`src/rtl/teamj_pkg.sv`:
```
// teamj_pkg: shared defaults and reset values for the teamj inverter/monitor cell
package teamj_pkg;
    localparam int   SYNC_STAGES_DEF = 2;
    localparam int   CNT_W_DEF       = 8;
    localparam logic SYNC_RST_VAL    = 1'b0;
    localparam int   CNT_RST_VAL     = 0;
endpackage

```
`src/rtl/teamj_if.sv`:
```
// teamj_if: data, clear and monitor-status signals of the teamj cell
interface teamj_if import teamj_pkg::*; #(parameter int CNT_W = CNT_W_DEF) ();
    logic             A0;
    logic             cnt_clr;
    logic             Q0;
    logic             q_reg;
    logic             a_rise;
    logic             a_fall;
    logic [CNT_W-1:0] edge_cnt;
    modport master (output A0, cnt_clr, input Q0, q_reg, a_rise, a_fall, edge_cnt);
    modport slave  (input A0, cnt_clr, output Q0, q_reg, a_rise, a_fall, edge_cnt);
endinterface

```
`src/rtl/teamj_sync.sv`:
```
// teamj_sync: N-flop synchroniser with async active-low reset
module teamj_sync import teamj_pkg::*; #(parameter int N = SYNC_STAGES_DEF) (
    input  logic clk,
    input  logic rst_n,
    input  logic d,
    output logic q
);
    logic [N-1:0] s_q, s_d;
    always_comb s_d = {s_q[N-2:0], d};
    always_ff @(posedge clk or negedge rst_n)
        if (!rst_n) s_q <= {N{SYNC_RST_VAL}};
        else        s_q <= s_d;
    assign q = s_q[N-1];
endmodule

```
`src/rtl/teamj_design.sv`:
```
// teamj_design: combinational inverter plus synchronised edge/transition monitor
module teamj_design import teamj_pkg::*; #(
    parameter int SYNC_STAGES = SYNC_STAGES_DEF,
    parameter int CNT_W       = CNT_W_DEF
) (
    input logic   clk,
    input logic   rst_n,
    teamj_if.slave bus
);
    logic             a_s;
    logic             a_d_q, a_d_d;
    logic             rise_q, rise_d;
    logic             fall_q, fall_d;
    logic [CNT_W-1:0] cnt_q, cnt_d;
    teamj_sync #(.N(SYNC_STAGES)) u_sync (.clk(clk), .rst_n(rst_n), .d(bus.A0), .q(a_s));
    always_comb begin
        a_d_d  = a_s;
        rise_d = a_s & ~a_d_q;
        fall_d = ~a_s & a_d_q;
        cnt_d  = bus.cnt_clr ? '0 : ((a_s ^ a_d_q) && !(&cnt_q)) ? cnt_q + CNT_W'(1) : cnt_q;
    end
    always_ff @(posedge clk or negedge rst_n)
        if (!rst_n) begin
            a_d_q  <= SYNC_RST_VAL;
            rise_q <= 1'b0;
            fall_q <= 1'b0;
            cnt_q  <= CNT_W'(CNT_RST_VAL);
        end else begin
            a_d_q  <= a_d_d;
            rise_q <= rise_d;
            fall_q <= fall_d;
            cnt_q  <= cnt_d;
        end
    assign bus.Q0       = ~bus.A0;
    assign bus.q_reg    = ~a_s;
    assign bus.a_rise   = rise_q;
    assign bus.a_fall   = fall_q;
    assign bus.edge_cnt = cnt_q;
endmodule

```
`src/flat_wrapper.sv`:
```
// flat-port wrapper written by rule: the top's interface ports become plain ports
module teamj_design_flat import teamj_pkg::*;
#(
    parameter int SYNC_STAGES = SYNC_STAGES_DEF,
    parameter int CNT_W       = CNT_W_DEF
)
  (clk, rst_n, bus_A0, bus_cnt_clr, bus_Q0, bus_q_reg, bus_a_rise, bus_a_fall, bus_edge_cnt);
  teamj_if #(.CNT_W(CNT_W)) bus_i ();
  input logic clk;
  input logic rst_n;
  input wire logic [$bits(bus_i.A0)-1:0] bus_A0;
  input wire logic [$bits(bus_i.cnt_clr)-1:0] bus_cnt_clr;
  output wire logic [$bits(bus_i.Q0)-1:0] bus_Q0;
  output wire logic [$bits(bus_i.q_reg)-1:0] bus_q_reg;
  output wire logic [$bits(bus_i.a_rise)-1:0] bus_a_rise;
  output wire logic [$bits(bus_i.a_fall)-1:0] bus_a_fall;
  output wire logic [$bits(bus_i.edge_cnt)-1:0] bus_edge_cnt;
  assign bus_i.A0 = bus_A0;
  assign bus_i.cnt_clr = bus_cnt_clr;
  assign bus_Q0 = bus_i.Q0;
  assign bus_q_reg = bus_i.q_reg;
  assign bus_a_rise = bus_i.a_rise;
  assign bus_a_fall = bus_i.a_fall;
  assign bus_edge_cnt = bus_i.edge_cnt;
  teamj_design #(.SYNC_STAGES(SYNC_STAGES), .CNT_W(CNT_W)) u_core (.clk(clk), .rst_n(rst_n), .bus(bus_i));
endmodule
```
`config.mk`:
```
export PLATFORM = asap7
export DESIGN_NAME = teamj_design_flat
export DESIGN_NICKNAME = d
export VERILOG_FILES = /design/src/rtl/teamj_pkg.sv /design/src/rtl/teamj_if.sv /design/src/rtl/teamj_sync.sv /design/src/rtl/teamj_design.sv /design/src/flat_wrapper.sv
export SDC_FILE = /design/constraint.sdc
export NUM_CORES = 1
export LEC_CHECK = 0
export BUFFER_PORTS_ARGS = -buffer_cell BUFx2_ASAP7_75t_R
export CAP_MARGIN = 20
export CORE_MARGIN = 1
export CORE_UTILIZATION = 35
export CORNER = BC
export CTS_CLUSTER_DIAMETER = 25
export CTS_CLUSTER_SIZE = 28
export DETAILED_ROUTE_END_ITERATION = 16
export GPL_TIMING_DRIVEN = 0
export REMOVE_ABC_BUFFERS = 1
export SKIP_CTS_REPAIR_TIMING = 1
export SLEW_MARGIN = 20
export SYNTH_ARGS = -nofsm -noshare
export SYNTH_HDL_FRONTEND = slang
export SYNTH_HIERARCHICAL = 1
export SYNTH_MINIMUM_KEEP_SIZE = 0
export SYNTH_SLANG_ARGS = --single-unit
```
`constraint.sdc`:
```
# times in ps, capacitances in fF
create_clock -name clk -period 215 [get_ports clk]
set_input_delay 53.75 -clock clk [delete_from_list [all_inputs] [get_ports clk]]
set_output_delay 53.75 -clock clk [all_outputs]
set_load 10 [all_outputs]
```
==> results of run 1 <==
[sequential cells by signal, summed over array words and instances, names as in the netlist]
signal	cells
u_core/bus.edge_cnt	8
u_core/bus.a_rise	1
u_core/u_sync/s_q	2
u_core/a_d_q	1
u_core/bus.a_fall	1
[power by group through the flow]
stage          clock [uW]  sequential (uW)  combinational, uW
2_1_floorplan           0             69.4               29.9
3_3_place_gp            0             69.8               38.1
6_report             54.5             68.2               38.0
3_5_place_dp            0             69.9               38.3
5_1_grt              58.6             68.5               39.5
4_1_cts              55.6             68.2               38.3
[per-layer routing]
| metal | share of wire (%) | GRT usage (%) |
|---|---|---|
| M7 | 0 | 0 |
| M4 | 9.0 | 1.99 |
| M3 | 46 | 7.11 |
| M5 | 4.2 | 2.20 |
| M6 | 0 | 0 |
| M2 | 39 | 7.65 |
[final cells by class]
class | count | area share [%]
Sequential cell | 13 | 40.5
Multi-Input combinational cell | 31 | 28.5
Timing Repair Buffer | 15 | 8.99
Tap cell | 36 | 8.63
Inverter | 16 | 6.24
Tie cell | 13 | 4.68
Clock buffer | 4 | 2.40
[cell usage after synthesis]
cell | n | share of area (%)
OR4x1_ASAP7_75t_R | 2 | 2.2
OR3x1_ASAP7_75t_R | 1 | 0.95
XOR2x2_ASAP7_75t_R | 1 | 1.7
TIEHIx1_ASAP7_75t_R | 2 | 0.95
DFFASRHQNx1_ASAP7_75t_R | 13 | 53
AND2x2_ASAP7_75t_R | 4 | 3.8
AOI21x1_ASAP7_75t_R | 1 | 1.3
AO21x1_ASAP7_75t_R | 2 | 1.9
INVx3_ASAP7_75t_R | 2 | 1.6
OA211x2_ASAP7_75t_R | 1 | 1.3
OR2x2_ASAP7_75t_R | 1 | 0.95
AND3x1_ASAP7_75t_R | 1 | 0.95
OA21x2_ASAP7_75t_R | 2 | 2.2
OR5x1_ASAP7_75t_R | 1 | 1.3
AOI211x1_ASAP7_75t_R | 2 | 3.8
XNOR2x2_ASAP7_75t_R | 4 | 6.9
AND3x2_ASAP7_75t_R | 1 | 1.1
INVx1_ASAP7_75t_R | 14 | 6.6
NOR2x1_ASAP7_75t_R | 5 | 4.7
OR4x2_ASAP7_75t_R | 2 | 2.5
[metrics by stage]
stage	worst slack [ps]	power [uW]	hold slack, ps
after detailed placement	33.8	108	34.5
after floorplan	41.9	99.3	34.3
after CTS	26.4	162	21.0
after global routing	22.2	167	19.2
after global placement	35.4	108	34.5
final	25.7	161	21.9
[kinds of logic (layout without fill, tap and decap cells)]
| kind of cell | after synthesis | count (layout) | synth area share, % |
|---|---|---|---|
| xor+xnor | 5 | 5 | 8.68 |
| compound gates | 8 | 8 | 10.4 |
| flops | 13 | 13 | 53.3 |
| buf+inv | 16 | 35 | 8.20 |
| other cells | 2 | 13 | 0.946 |
| simple gates | 18 | 18 | 18.5 |
[path summary, 6_finish.rpt]
kind	from	endpoint	slack (ps)
worst min-delay path	bus_A0	u_core/u_sync/s_q[0]	22
worst max-delay path	u_core/bus.edge_cnt[4]	bus_edge_cnt[4]	26
worst min register to register	u_core/u_sync/s_q[0]	u_core/u_sync/s_q[1]	34
worst max register to register	u_core/bus.edge_cnt[0]	u_core/bus.edge_cnt[7]	33
max in group asynchronous	rst_n	u_core/bus.edge_cnt[0]	180
min in group asynchronous	rst_n	u_core/bus.edge_cnt[5]	24
[cell usage in the layout (no fill, tap or decap), drive strengths merged]
cell,n
INV,16
AND3,2
AOI21,1
AOI211,2
XNOR2,4
OR2,1
XOR2,1
AO21,2
OR3,1
AND2,4
NOR2,5
OA211,1
OR5,1
OR4,4
OA21,2
BUF,19
TIEHI,13
DFFASRHQN,13
==> run summary, run 1 <==
The number of DRC markers in iteration 0 is 16. The count of unresolved DRC violations after routing is 0. The worst-case IR drop observed on VDD is 0.00369 V. The initial core utilization came out at 37.5%. The count of maximum capacitance violations came out at 0. The leakage power is 0.00518 uW. The worst hold path depth came out at 1.

Setup violations remaining at the end of the flow were counted as 0. The routed length on M2 is 56 um. In the detailed route, the total length drawn on M3 is 66 um. The number of cells in the finished layout apart from fillers came out at 128. The via count of the first global-routing pass came out at 566. The floorplan has 18 rows. The largest driver fanout on the critical path is 6.

The classification of the worst-slack hold path is input port to flip-flop. The diode insertion count for antenna repair is 0. The chip height came out at 7.14 um. The register area came out at 4.93 um2. The count of nets after finishing is 97. The longest clock path from root to sink contains 2 buffers. The class of the most critical setup path is flip-flop to primary output.

Of the total power, registers draw 42.4%. 16 I/O pins were placed. The number of buffer and inverter stages on the critical path is 2. The chip width came out at 7.14 um. The final setup TNS is 0 ps.

The internal power contribution came out at 102 uW. The tree built by TritonCTS fans out to 13 sinks. After detailed routing, the average wire length per cell comes to 1.13 um. The total area inside the core boundary comes to 24.7 um2.

In the routed layout, each cell is associated on average with a via count of 4.55. The total length of routed M4 wires is 13 um. The count of warnings emitted by yosys is 34. The multi-input combinational cells in the finished layout cover a total of 3.47 um2.

For the worst flop-to-flop path, the logic depth is 4. The flow ran to the end, and the final reports show no timing, DRC or antenna violations. The number of distinct library cells after synthesis came out at 20.

Among cell families on the critical path, the largest total delay comes from flip-flops. CTS placed an instance of BUFx2_ASAP7_75t_R at the clock tree root. The area growth from synthesis to final layout is 31.5%. At the later pin of the worst-skew pair, clock insertion delay measures 31 ps. The die area is 51.0 um2. Port buffering added 15 buffers. The total stage count of the critical path is 2. The layout cell share with drive strength beyond 1 came out at 40.2%.

The pin slew with the least headroom to its limit came out at 44.2 ps. The critical path goes through INVx1 > BUFx2. Of the total power, combinational logic draws 23.6%. The filler cell count in the final layout is 153. The first global-routing pass estimated 241 um of wire. STA classifies the critical path endpoint as a primary output. STA puts the critical path data required time at 161 ps. The net switching power figure came out at 58.5 uW. The total track usage is 3.81%. At the end of the flow the core is filled with cells to 49.3%. The area of placed instances is 11.9 um2. The placer congestion estimate is 0.479.

The worst slew margin relative to its limit came out at 86.2%. Entering global routing, the biggest net connects 14 pins. The number of storage elements in the synthesis netlist came out at 13.

The final critical path takes up 88.0% of the cycle. CTS built an H-tree with a depth of 1. The gate count after technology mapping is 62. The data arrival time at the worst-slack endpoint came out at 136 ps. The largest individual stage delay along the critical path comes from the cell DFFASRHQNx1_ASAP7_75t_R. The design area is 12.2 um2. In this design, the stage delay of the slowest critical-path cell is 60 ps. For this design the ratio of total power to cell area is 13200 nW/um2. The clock arrives with 2.16 ps of skew. Summing every instance area after synthesis gives 9.24 um2.

The number of endpoints with negative hold slack in the final report is 0. The switching share of total power is 36.4%. The clock network is responsible for 33.9% of the overall power. The maximum achievable frequency came out at 5280 MHz.

The final count of pins violating max slew is 0. The shortest clock period the worst path allows after layout came out at 189 ps. After synthesis, flip-flops and latches occupy 53.3% of the total area. Setup repair after global routing left no endpoint under its margin. The detailed-route via count is 583. The number of placed cells counting well taps is 124. The total CTS buffers is 3. The iteration count of the initial detailed-routing pass came out at 2. The remaining number of nets flagged by the antenna check after routing came out at 0. The worst setup path is launched from a flip-flop. The sum of net half-perimeters after detailed placement is 110 um. The post-detailed-routing wire length is 144 um. The TritonCTS clock tree is done.

The final global-route overflow total is 0. After clock tree synthesis, the clock-pin slew on the worst setup and hold paths is 18 ps. The mean cell area of the mapped netlist is 0.149 um2.
(Power assumes the default switching activity.)
==> inputs of run 2 (changes only) <==
- RECOVER_POWER: default -> 100
- SETUP_SLACK_MARGIN: default -> 30.0
==> run 2 against run 1 <==
Die area is the same. Largest cell class unchanged. Worst hold slack is essentially flat. Non-clock buffer count grew 7. Worst setup slack gained 4.9 ps. Cell count grew 5.5%. Global-route usage is the same. Combinational power grew 9.5%. Utilization grew 2.3 points. Sequential power shrank 0.7%. Clock power shrank 0.9%.
==> run summary, run 2 (synthesis gave the netlist of run 1 again) <==
Run status: completed (unchanged). The kind of cell with the highest combined delay on the critical path is flip-flops (unchanged). The clock network power share is 33.0% (was 33.9%).

The detailed-route via count is 615 (was 583). The final critical-path setup slack came out at 30.6 ps (was 25.7 ps). The diode insertion count for antenna repair came to 0 (unchanged). The chip width came out at 7.14 um (unchanged).

The initial core utilization came out at 37.5% (unchanged). Cells along the critical path: INVx1 > BUFx2 (unchanged). The maximum number of pins on one net before global-route repair is 14 (unchanged). The count of maximum capacitance violations came out at 0 (unchanged). The TritonCTS clock tree is done (unchanged). The internal power contribution is 105 uW (was 102 uW). The leakage power came out at 0.00607 uW (was 0.00518 uW). The clock transition at the registers of the reported paths came to 17 ps (was 18 ps). The total design power is 163 uW (was 161 uW). The count of H-tree levels built during CTS is 1 (unchanged).

The largest driver fanout on the critical path came to 6 (unchanged). The type of element launching the critical path is a flip-flop (unchanged). The post-detailed-routing wire length was 150 um (was 144 um). The switching share of total power is 35.9% (was 36.4%). The clock insertion delay at the later pin of the skew report came out at 30 ps (was 31 ps). The maximum achievable frequency was 5420 MHz (was 5280 MHz).

The library cell contributing the largest single delay on the critical path was DFFASRHQNx1_ASAP7_75t_R (unchanged). The area growth from synthesis to final layout is 37.7% (was 31.5%). The final count of pins violating max slew came to 0 (unchanged).

The detailed-route vias per instance is 4.56 (was 4.55). The worst slew margin relative to its limit is 87.0% (was 86.2%). The setup slack after placement was 33.8 ps (unchanged). The total CTS buffers came to 3 (unchanged). The total number of placement rows is 18 (unchanged).

The final global-route overflow total came out at 0 (unchanged). The flip-flop count of the largest register, all copies and words added was 8 (unchanged). The net switching power figure came to 58.5 uW (about the same). The share of the clock period used by the worst path is 85.8% (was 88.0%).

The top-level port count is 16 (unchanged). The commonest non-fill, non-tap cell in the layout is BUFx2_ASAP7_75t_R (unchanged). The number of buffer and inverter stages on the critical path is 2 (unchanged). The data arrival time at the worst-slack endpoint is 131 ps (was 136 ps).

The layout cell share with drive strength beyond 1 came out at 43.4% (was 40.2%). The iteration count of the initial detailed-routing pass came out at 2 (unchanged). The placer congestion estimate came out at 0.479 (unchanged).

The number of buffers inserted by port buffering came to 15 (unchanged). The endpoint type of the worst setup path is a primary output (unchanged). The worst path required time was 161 ps (about the same). The clock sink count is 13 (unchanged). The via count of the first global-routing pass came out at 566 (unchanged). The shortest clock period the worst path allows after layout is 184 ps (was 189 ps). The share of total power in combinational logic is 25.5% (was 23.6%). The chip height came out at 7.14 um (unchanged). The wire length per cell after detailed routing is 1.11 um (was 1.13 um). The buffer levels on the longest clock path came out at 2 (unchanged). The die area is 51.0 um2 (unchanged). Unrepaired setup endpoints after global routing: false (unchanged). The peak supply drop came out at 0.00375 V (was 0.00369 V). The final core area utilization is 51.6% (was 49.3%). The final setup TNS is 0 ps (unchanged). The first-pass GRT wire length came out at 241 um (unchanged). The total setup violations reported at the end of the flow is 0 (unchanged). The count of unresolved DRC violations after routing is 0 (unchanged). The core area is 24.7 um2 (unchanged).

The count of nets after finishing is 104 (was 97). The cell area power density came out at 12800 nW/um2 (was 13200 nW/um2). The total track usage came out at 3.81% (unchanged). Most frequent cells in the layout: 20 x BUFx2_ASAP7_75t_R, 15 x INVx1_ASAP7_75t_R, 13 x DFFASRHQNx1_ASAP7_75t_R, 13 x TIEHIx1_ASAP7_75t_R, 6 x BUFx3_ASAP7_75t_R (was 19 x BUFx2_ASAP7_75t_R, 14 x INVx1_ASAP7_75t_R, 13 x DFFASRHQNx1_ASAP7_75t_R, 13 x TIEHIx1_ASAP7_75t_R, 5 x NOR2x1_ASAP7_75t_R). The sum of net half-perimeters after detailed placement is 110 um (unchanged). The number of endpoints with negative hold slack in the final report is 0 (unchanged).

The largest clock skew in the final design came out at 1.89 ps (was 2.16 ps). The fraction of power consumed by sequential logic is 41.5% (was 42.4%). The filler cell count in the final layout is 158 (was 153). The class of the most critical setup path is flip-flop to primary output (unchanged). The number of DRC markers in iteration 0 came out at 11 (was 16). The pin slew with the least headroom to its limit was 41.7 ps (was 44.2 ps). The stage delay of the slowest cell on the critical path is 56 ps (was 60 ps). The root buffer cell was BUFx2_ASAP7_75t_R (unchanged). The remaining number of nets flagged by the antenna check after routing was 0 (unchanged).

The classification of the worst-slack hold path is input port to flip-flop (unchanged).
[run 2: final timing paths]
| check | end | startpoint | cells past startpoint | slack, ps |
|---|---|---|---|---|
| max in group asynchronous | u_core/bus.edge_cnt[0] | rst_n | 1 | 181 |
| worst min-delay path | u_core/u_sync/s_q[0] | bus_A0 | 1 | 22 |
| worst max register to register | u_core/bus.edge_cnt[7] | u_core/bus.edge_cnt[0] | 4 | 35 |
| worst min register to register | u_core/u_sync/s_q[1] | u_core/u_sync/s_q[0] | 1 | 34 |
| worst max-delay path | bus_edge_cnt[4] | u_core/bus.edge_cnt[4] | 2 | 31 |
| min in group asynchronous | u_core/bus.edge_cnt[4] | rst_n | 1 | 25 |
[run 2: layout make-up]
type / instances / area [um2] / share of cell area, %
sequential: 13 / 4.93 / 38.7
multi-input combinational: 31 / 3.47 / 27.3
timing repair buffer: 22 / 1.69 / 13.3
tap: 36 / 1.05 / 8.25
inverter: 16 / 0.729 / 5.73
tie: 13 / 0.569 / 4.47
clock buffer: 4 / 0.292 / 2.29
[run 2: through the flow]
step           cell area [um2]  instances  hold slack [ps]
3_3_place_gp              11.9        124             34.5
2_1_floorplan             9.72         73             34.3
6_report                  12.7        135             21.8
5_1_grt                   12.7        135             19.2
3_5_place_dp              11.9        124             34.5
4_1_cts                   12.2        128             21.0
[run 2: power by group through the flow]
stage	clock network [uW]	logic, uW	registers (uW)
6_report	54.0	41.6	67.7
4_1_cts	55.6	38.3	68.2
2_1_floorplan	0	29.9	69.4
5_1_grt	58.6	43.2	67.9
3_3_place_gp	0	38.1	69.8
3_5_place_dp	0	38.3	69.9
[run 2: routing by layer]
metal / track usage (%) / routed length, um
M7: 0 / 0
M6: 0 / 0
M5: 2.20 / 6
M4: 1.99 / 14
M3: 7.11 / 71
M2: 7.65 / 58
==> inputs of run 3 (changes only) <==
- ABC_AREA: default -> 1
==> run 3 against run 2 <==
Fmax down 1.6%. Register-to-register slack got worse by 8 ps. First-iteration DRC count decreased by 27%. Global-route usage decreased by 0.11 points. Via count grew 13%. Power grew 18%. Combinational power grew 60%. Die area rose by 9.2%. Clock-buffer cell count did not move.
==> run summary, run 3 <==
The classification of the worst-slack hold path is input port to flip-flop (unchanged). The number of distinct library cells after synthesis is 17 (was 20). The fraction of synthesis flops using an asynchronous set or reset pin is 100% (unchanged). The synthesized-area fraction occupied by and/or/nand/nor cells came out at 20.8% (was 18.5%). The post-synthesis compound-gate area fraction came out at 15.6% (was 10.4%). The shortest clock period the worst path allows after layout was 187 ps (was 184 ps). The number of endpoints with negative hold slack in the final report is 0 (unchanged). The count of warnings emitted by yosys came to 34 (unchanged). The final count of pins violating max slew is 0 (unchanged). The largest driver fanout on the critical path came out at 9 (was 6).

The cell area after synthesis is 10.4 um2 (was 9.24 um2). The die area came out at 55.7 um2 (was 51.0 um2). The class of the most critical setup path is flip-flop to flip-flop (was flip-flop to primary output). The total track usage is 3.71% (was 3.81%). The area growth from synthesis to final layout was 41.2% (was 37.7%). The commonest non-fill, non-tap cell in the layout is BUFx2_ASAP7_75t_R (unchanged). The number of DRC markers in iteration 0 came out at 8 (was 11).

The final setup TNS is 0 ps (unchanged). The cell area power density came out at 13000 nW/um2 (was 12800 nW/um2). The count of maximum capacitance violations was 0 (unchanged). Cells along the critical path: NOR2x2 > NAND2x1 > OAI21x1 > INVx1 > NAND2x1 > AOI21x1 (was INVx1 > BUFx2). The data arrival time at the worst-slack endpoint came out at 205 ps (was 131 ps). The iteration count of the initial detailed-routing pass is 3 (was 2). The diode insertion count for antenna repair came out at 0 (unchanged). The share of the clock period used by the worst path came out at 87.2% (was 85.8%). The post-detailed-routing wire length was 166 um (was 150 um).

The placer congestion estimate is 0.477 (was 0.479). The root buffer cell is BUFx2_ASAP7_75t_R (unchanged). The sum of net half-perimeters after detailed placement came out at 123 um (was 110 um). The total CTS buffers is 3 (unchanged).

The peak supply drop came to 0.00549 V (was 0.00375 V). The first-pass GRT wire length is 265 um (was 241 um). The final global-route overflow total came out at 0 (unchanged).

The chip height came out at 7.46 um (was 7.14 um). The maximum number of pins on one net before global-route repair was 14 (unchanged). The total number of placement rows came out at 19 (was 18). Unrepaired setup endpoints after global routing: false (unchanged). The remaining number of nets flagged by the antenna check after routing came out at 0 (unchanged). The worst slew margin relative to its limit is 77.1% (was 87.0%). Ranking of synthesized cells by instance count: 14 x INVx1_ASAP7_75t_R, 13 x DFFASRHQNx1_ASAP7_75t_R, 8 x OAI21x1_ASAP7_75t_R (was 14 x INVx1_ASAP7_75t_R, 13 x DFFASRHQNx1_ASAP7_75t_R, 5 x NOR2x1_ASAP7_75t_R).

Counting stages on the worst path, the most repeated cell is NAND2x1_ASAP7_75t_R. The leakage power was 0.00719 uW (was 0.00607 uW). The chip width is 7.46 um (was 7.14 um). The detailed-route via count is 697 (was 615). The library cell contributing the largest single delay on the critical path is DFFASRHQNx1_ASAP7_75t_R (unchanged). The total length of routed M4 wires is 9 um (was 14 um). The core area came out at 27.7 um2 (was 24.7 um2). The largest family of logic cells by synthesized area is simple AND/OR/NAND/NOR gates (unchanged). The total design power is 192 uW (was 163 uW).

The stage delay of the slowest cell on the critical path came out at 55 ps (was 56 ps). The sequential element share of the synthesized area is 47.2% (was 53.3%). The clock sink count is 13 (unchanged). The layout cell share with drive strength beyond 1 is 38.7% (was 43.4%). The number of storage elements in the synthesis netlist is 13 (unchanged).

The type of element launching the critical path is a flip-flop (unchanged). The via count of the first global-routing pass came out at 625 (was 566). The number of buffers inserted by port buffering came out at 15 (unchanged). Run status: completed (unchanged). The synthesized-area fraction occupied by adder cells came out at 0% (unchanged). The buffer levels on the longest clock path came to 2 (unchanged). The detailed-route vias per instance is 4.44 (was 4.56).

The mean cell area of the mapped netlist came out at 0.145 um2 (was 0.149 um2). The topmost layer with routed signal wires is M5 (unchanged). The initial core utilization is 37.7% (was 37.5%). The clock insertion delay at the later pin of the skew report came out at 31 ps (was 30 ps). The worst path required time is 233 ps (was 161 ps). The endpoint type of the worst setup path is a flip-flop (was primary output). The library cell with the largest summed area after synthesis is DFFASRHQNx1_ASAP7_75t_R (unchanged).

The largest clock skew in the final design is 2.29 ps (was 1.89 ps). The maximum achievable frequency came out at 5330 MHz (was 5420 MHz). The wire length per cell after detailed routing is 1.06 um (was 1.11 um). The clock transition at the registers of the reported paths is 17 ps (about the same). Top post-synthesis cells by area: DFFASRHQNx1_ASAP7_75t_R 47%, OAI21x1_ASAP7_75t_R 8.9%, AOI21x1_ASAP7_75t_R 6.7%, XOR2x2_ASAP7_75t_R 6.1%, INVx1_ASAP7_75t_R 5.9% (was DFFASRHQNx1_ASAP7_75t_R 53%, XNOR2x2_ASAP7_75t_R 6.9%, INVx1_ASAP7_75t_R 6.6%, NOR2x1_ASAP7_75t_R 4.7%, AND2x2_ASAP7_75t_R 3.8%). The share of the synthesized area in the top cell type is 47.2% (was 53.3%). The flip-flop count of the largest register, all copies and words added is 8 (unchanged). The fraction of synthesized cell area in xor and xnor cells came out at 7.68% (was 8.68%). The top-level port count came out at 16 (unchanged).

Most frequent cells in the layout: 23 x BUFx2_ASAP7_75t_R, 16 x INVx1_ASAP7_75t_R, 13 x DFFASRHQNx1_ASAP7_75t_R, 13 x TIEHIx1_ASAP7_75t_R, 13 x BUFx3_ASAP7_75t_R (was 20 x BUFx2_ASAP7_75t_R, 15 x INVx1_ASAP7_75t_R, 13 x DFFASRHQNx1_ASAP7_75t_R, 13 x TIEHIx1_ASAP7_75t_R, 6 x BUFx3_ASAP7_75t_R). The top flip-flop cell by instance count after synthesis is DFFASRHQNx1_ASAP7_75t_R (unchanged). The TritonCTS clock tree is done (unchanged). The routed length on M2 is 66 um (was 58 um).

The gate count after technology mapping is 72 (was 62). The count of H-tree levels built during CTS came out at 1 (unchanged). The total setup violations reported at the end of the flow came out at 0 (unchanged). The pin slew with the least headroom to its limit came out at 73.2 ps (was 41.7 ps). The M3 wire length was 82 um (was 71 um). The count of unresolved DRC violations after routing came to 0 (unchanged). The library cell with the highest instance count after synthesis was INVx1_ASAP7_75t_R (unchanged). The count of nets after finishing is 124 (was 104).
==> run 3: layout make-up <==
type	count	area, um2
timing repair buffer	32	2.52
sequential	13	4.93
clock buffer	4	0.292
fill	176	13.0
tie	13	0.569
inverter	17	0.773
tap	38	1.11
multi-input combinational	40	4.55
==> run 3: per-layer routing <==
metal,vias up,track usage (%)
M1,295,-
M2,370,7.61
M3,22,7.08
M4,10,1.45
M5,0,2.14
M6,0,0
M7,-,0
==> run 3: through the flow <==
step                util [%]  std cells  hold slack (ps)  setup WS [ps]  area [um2]
global route            53.2        157             19.7           20.7        14.7
finish                  53.2        157             22.0           27.5        14.7
floorplan                  -         83             34.3           36.9        10.9
CTS                     48.4        140             21.2           20.9        13.4
global placement        47.4        136             34.5           23.3        13.1
detailed placement      47.4        136             34.7           22.8        13.1
==> run 3: cell families after synthesis <==
logic type | after synthesis
simple gates | 21
buf+inv | 17
compound gates | 14
flops | 13
xor+xnor | 5
other cells | 2
==> run 3: power by group <==
part	switching, uW	internal, uW
Combinational	40.1	26.4
Sequential	5.15	66.2
Clock	29.5	24.7
Total	74.7	117
==> run 3: worst paths after layout <==
path                                        start                endpoint  slack, ps  cells past startpoint
min reg2reg                  u_core/u_sync/s_q[0]    u_core/u_sync/s_q[1]         35                      1
min                                        bus_A0    u_core/u_sync/s_q[0]         22                      1
max in group asynchronous                   rst_n       u_core/bus.a_fall        180                      1
max reg2reg                u_core/bus.edge_cnt[0]  u_core/bus.edge_cnt[3]         28                      6
min in group asynchronous                   rst_n  u_core/bus.edge_cnt[5]         24                      1
max                        u_core/bus.edge_cnt[0]  u_core/bus.edge_cnt[3]         28                      6
==> run 3: worst max-delay path, delay by kind of cell (launching register included) <==
kind | cells | cell delay, ps
simple gates | 3 | 56
compound gates | 2 | 36
flops | 1 | 55
buf+inv | 1 | 25
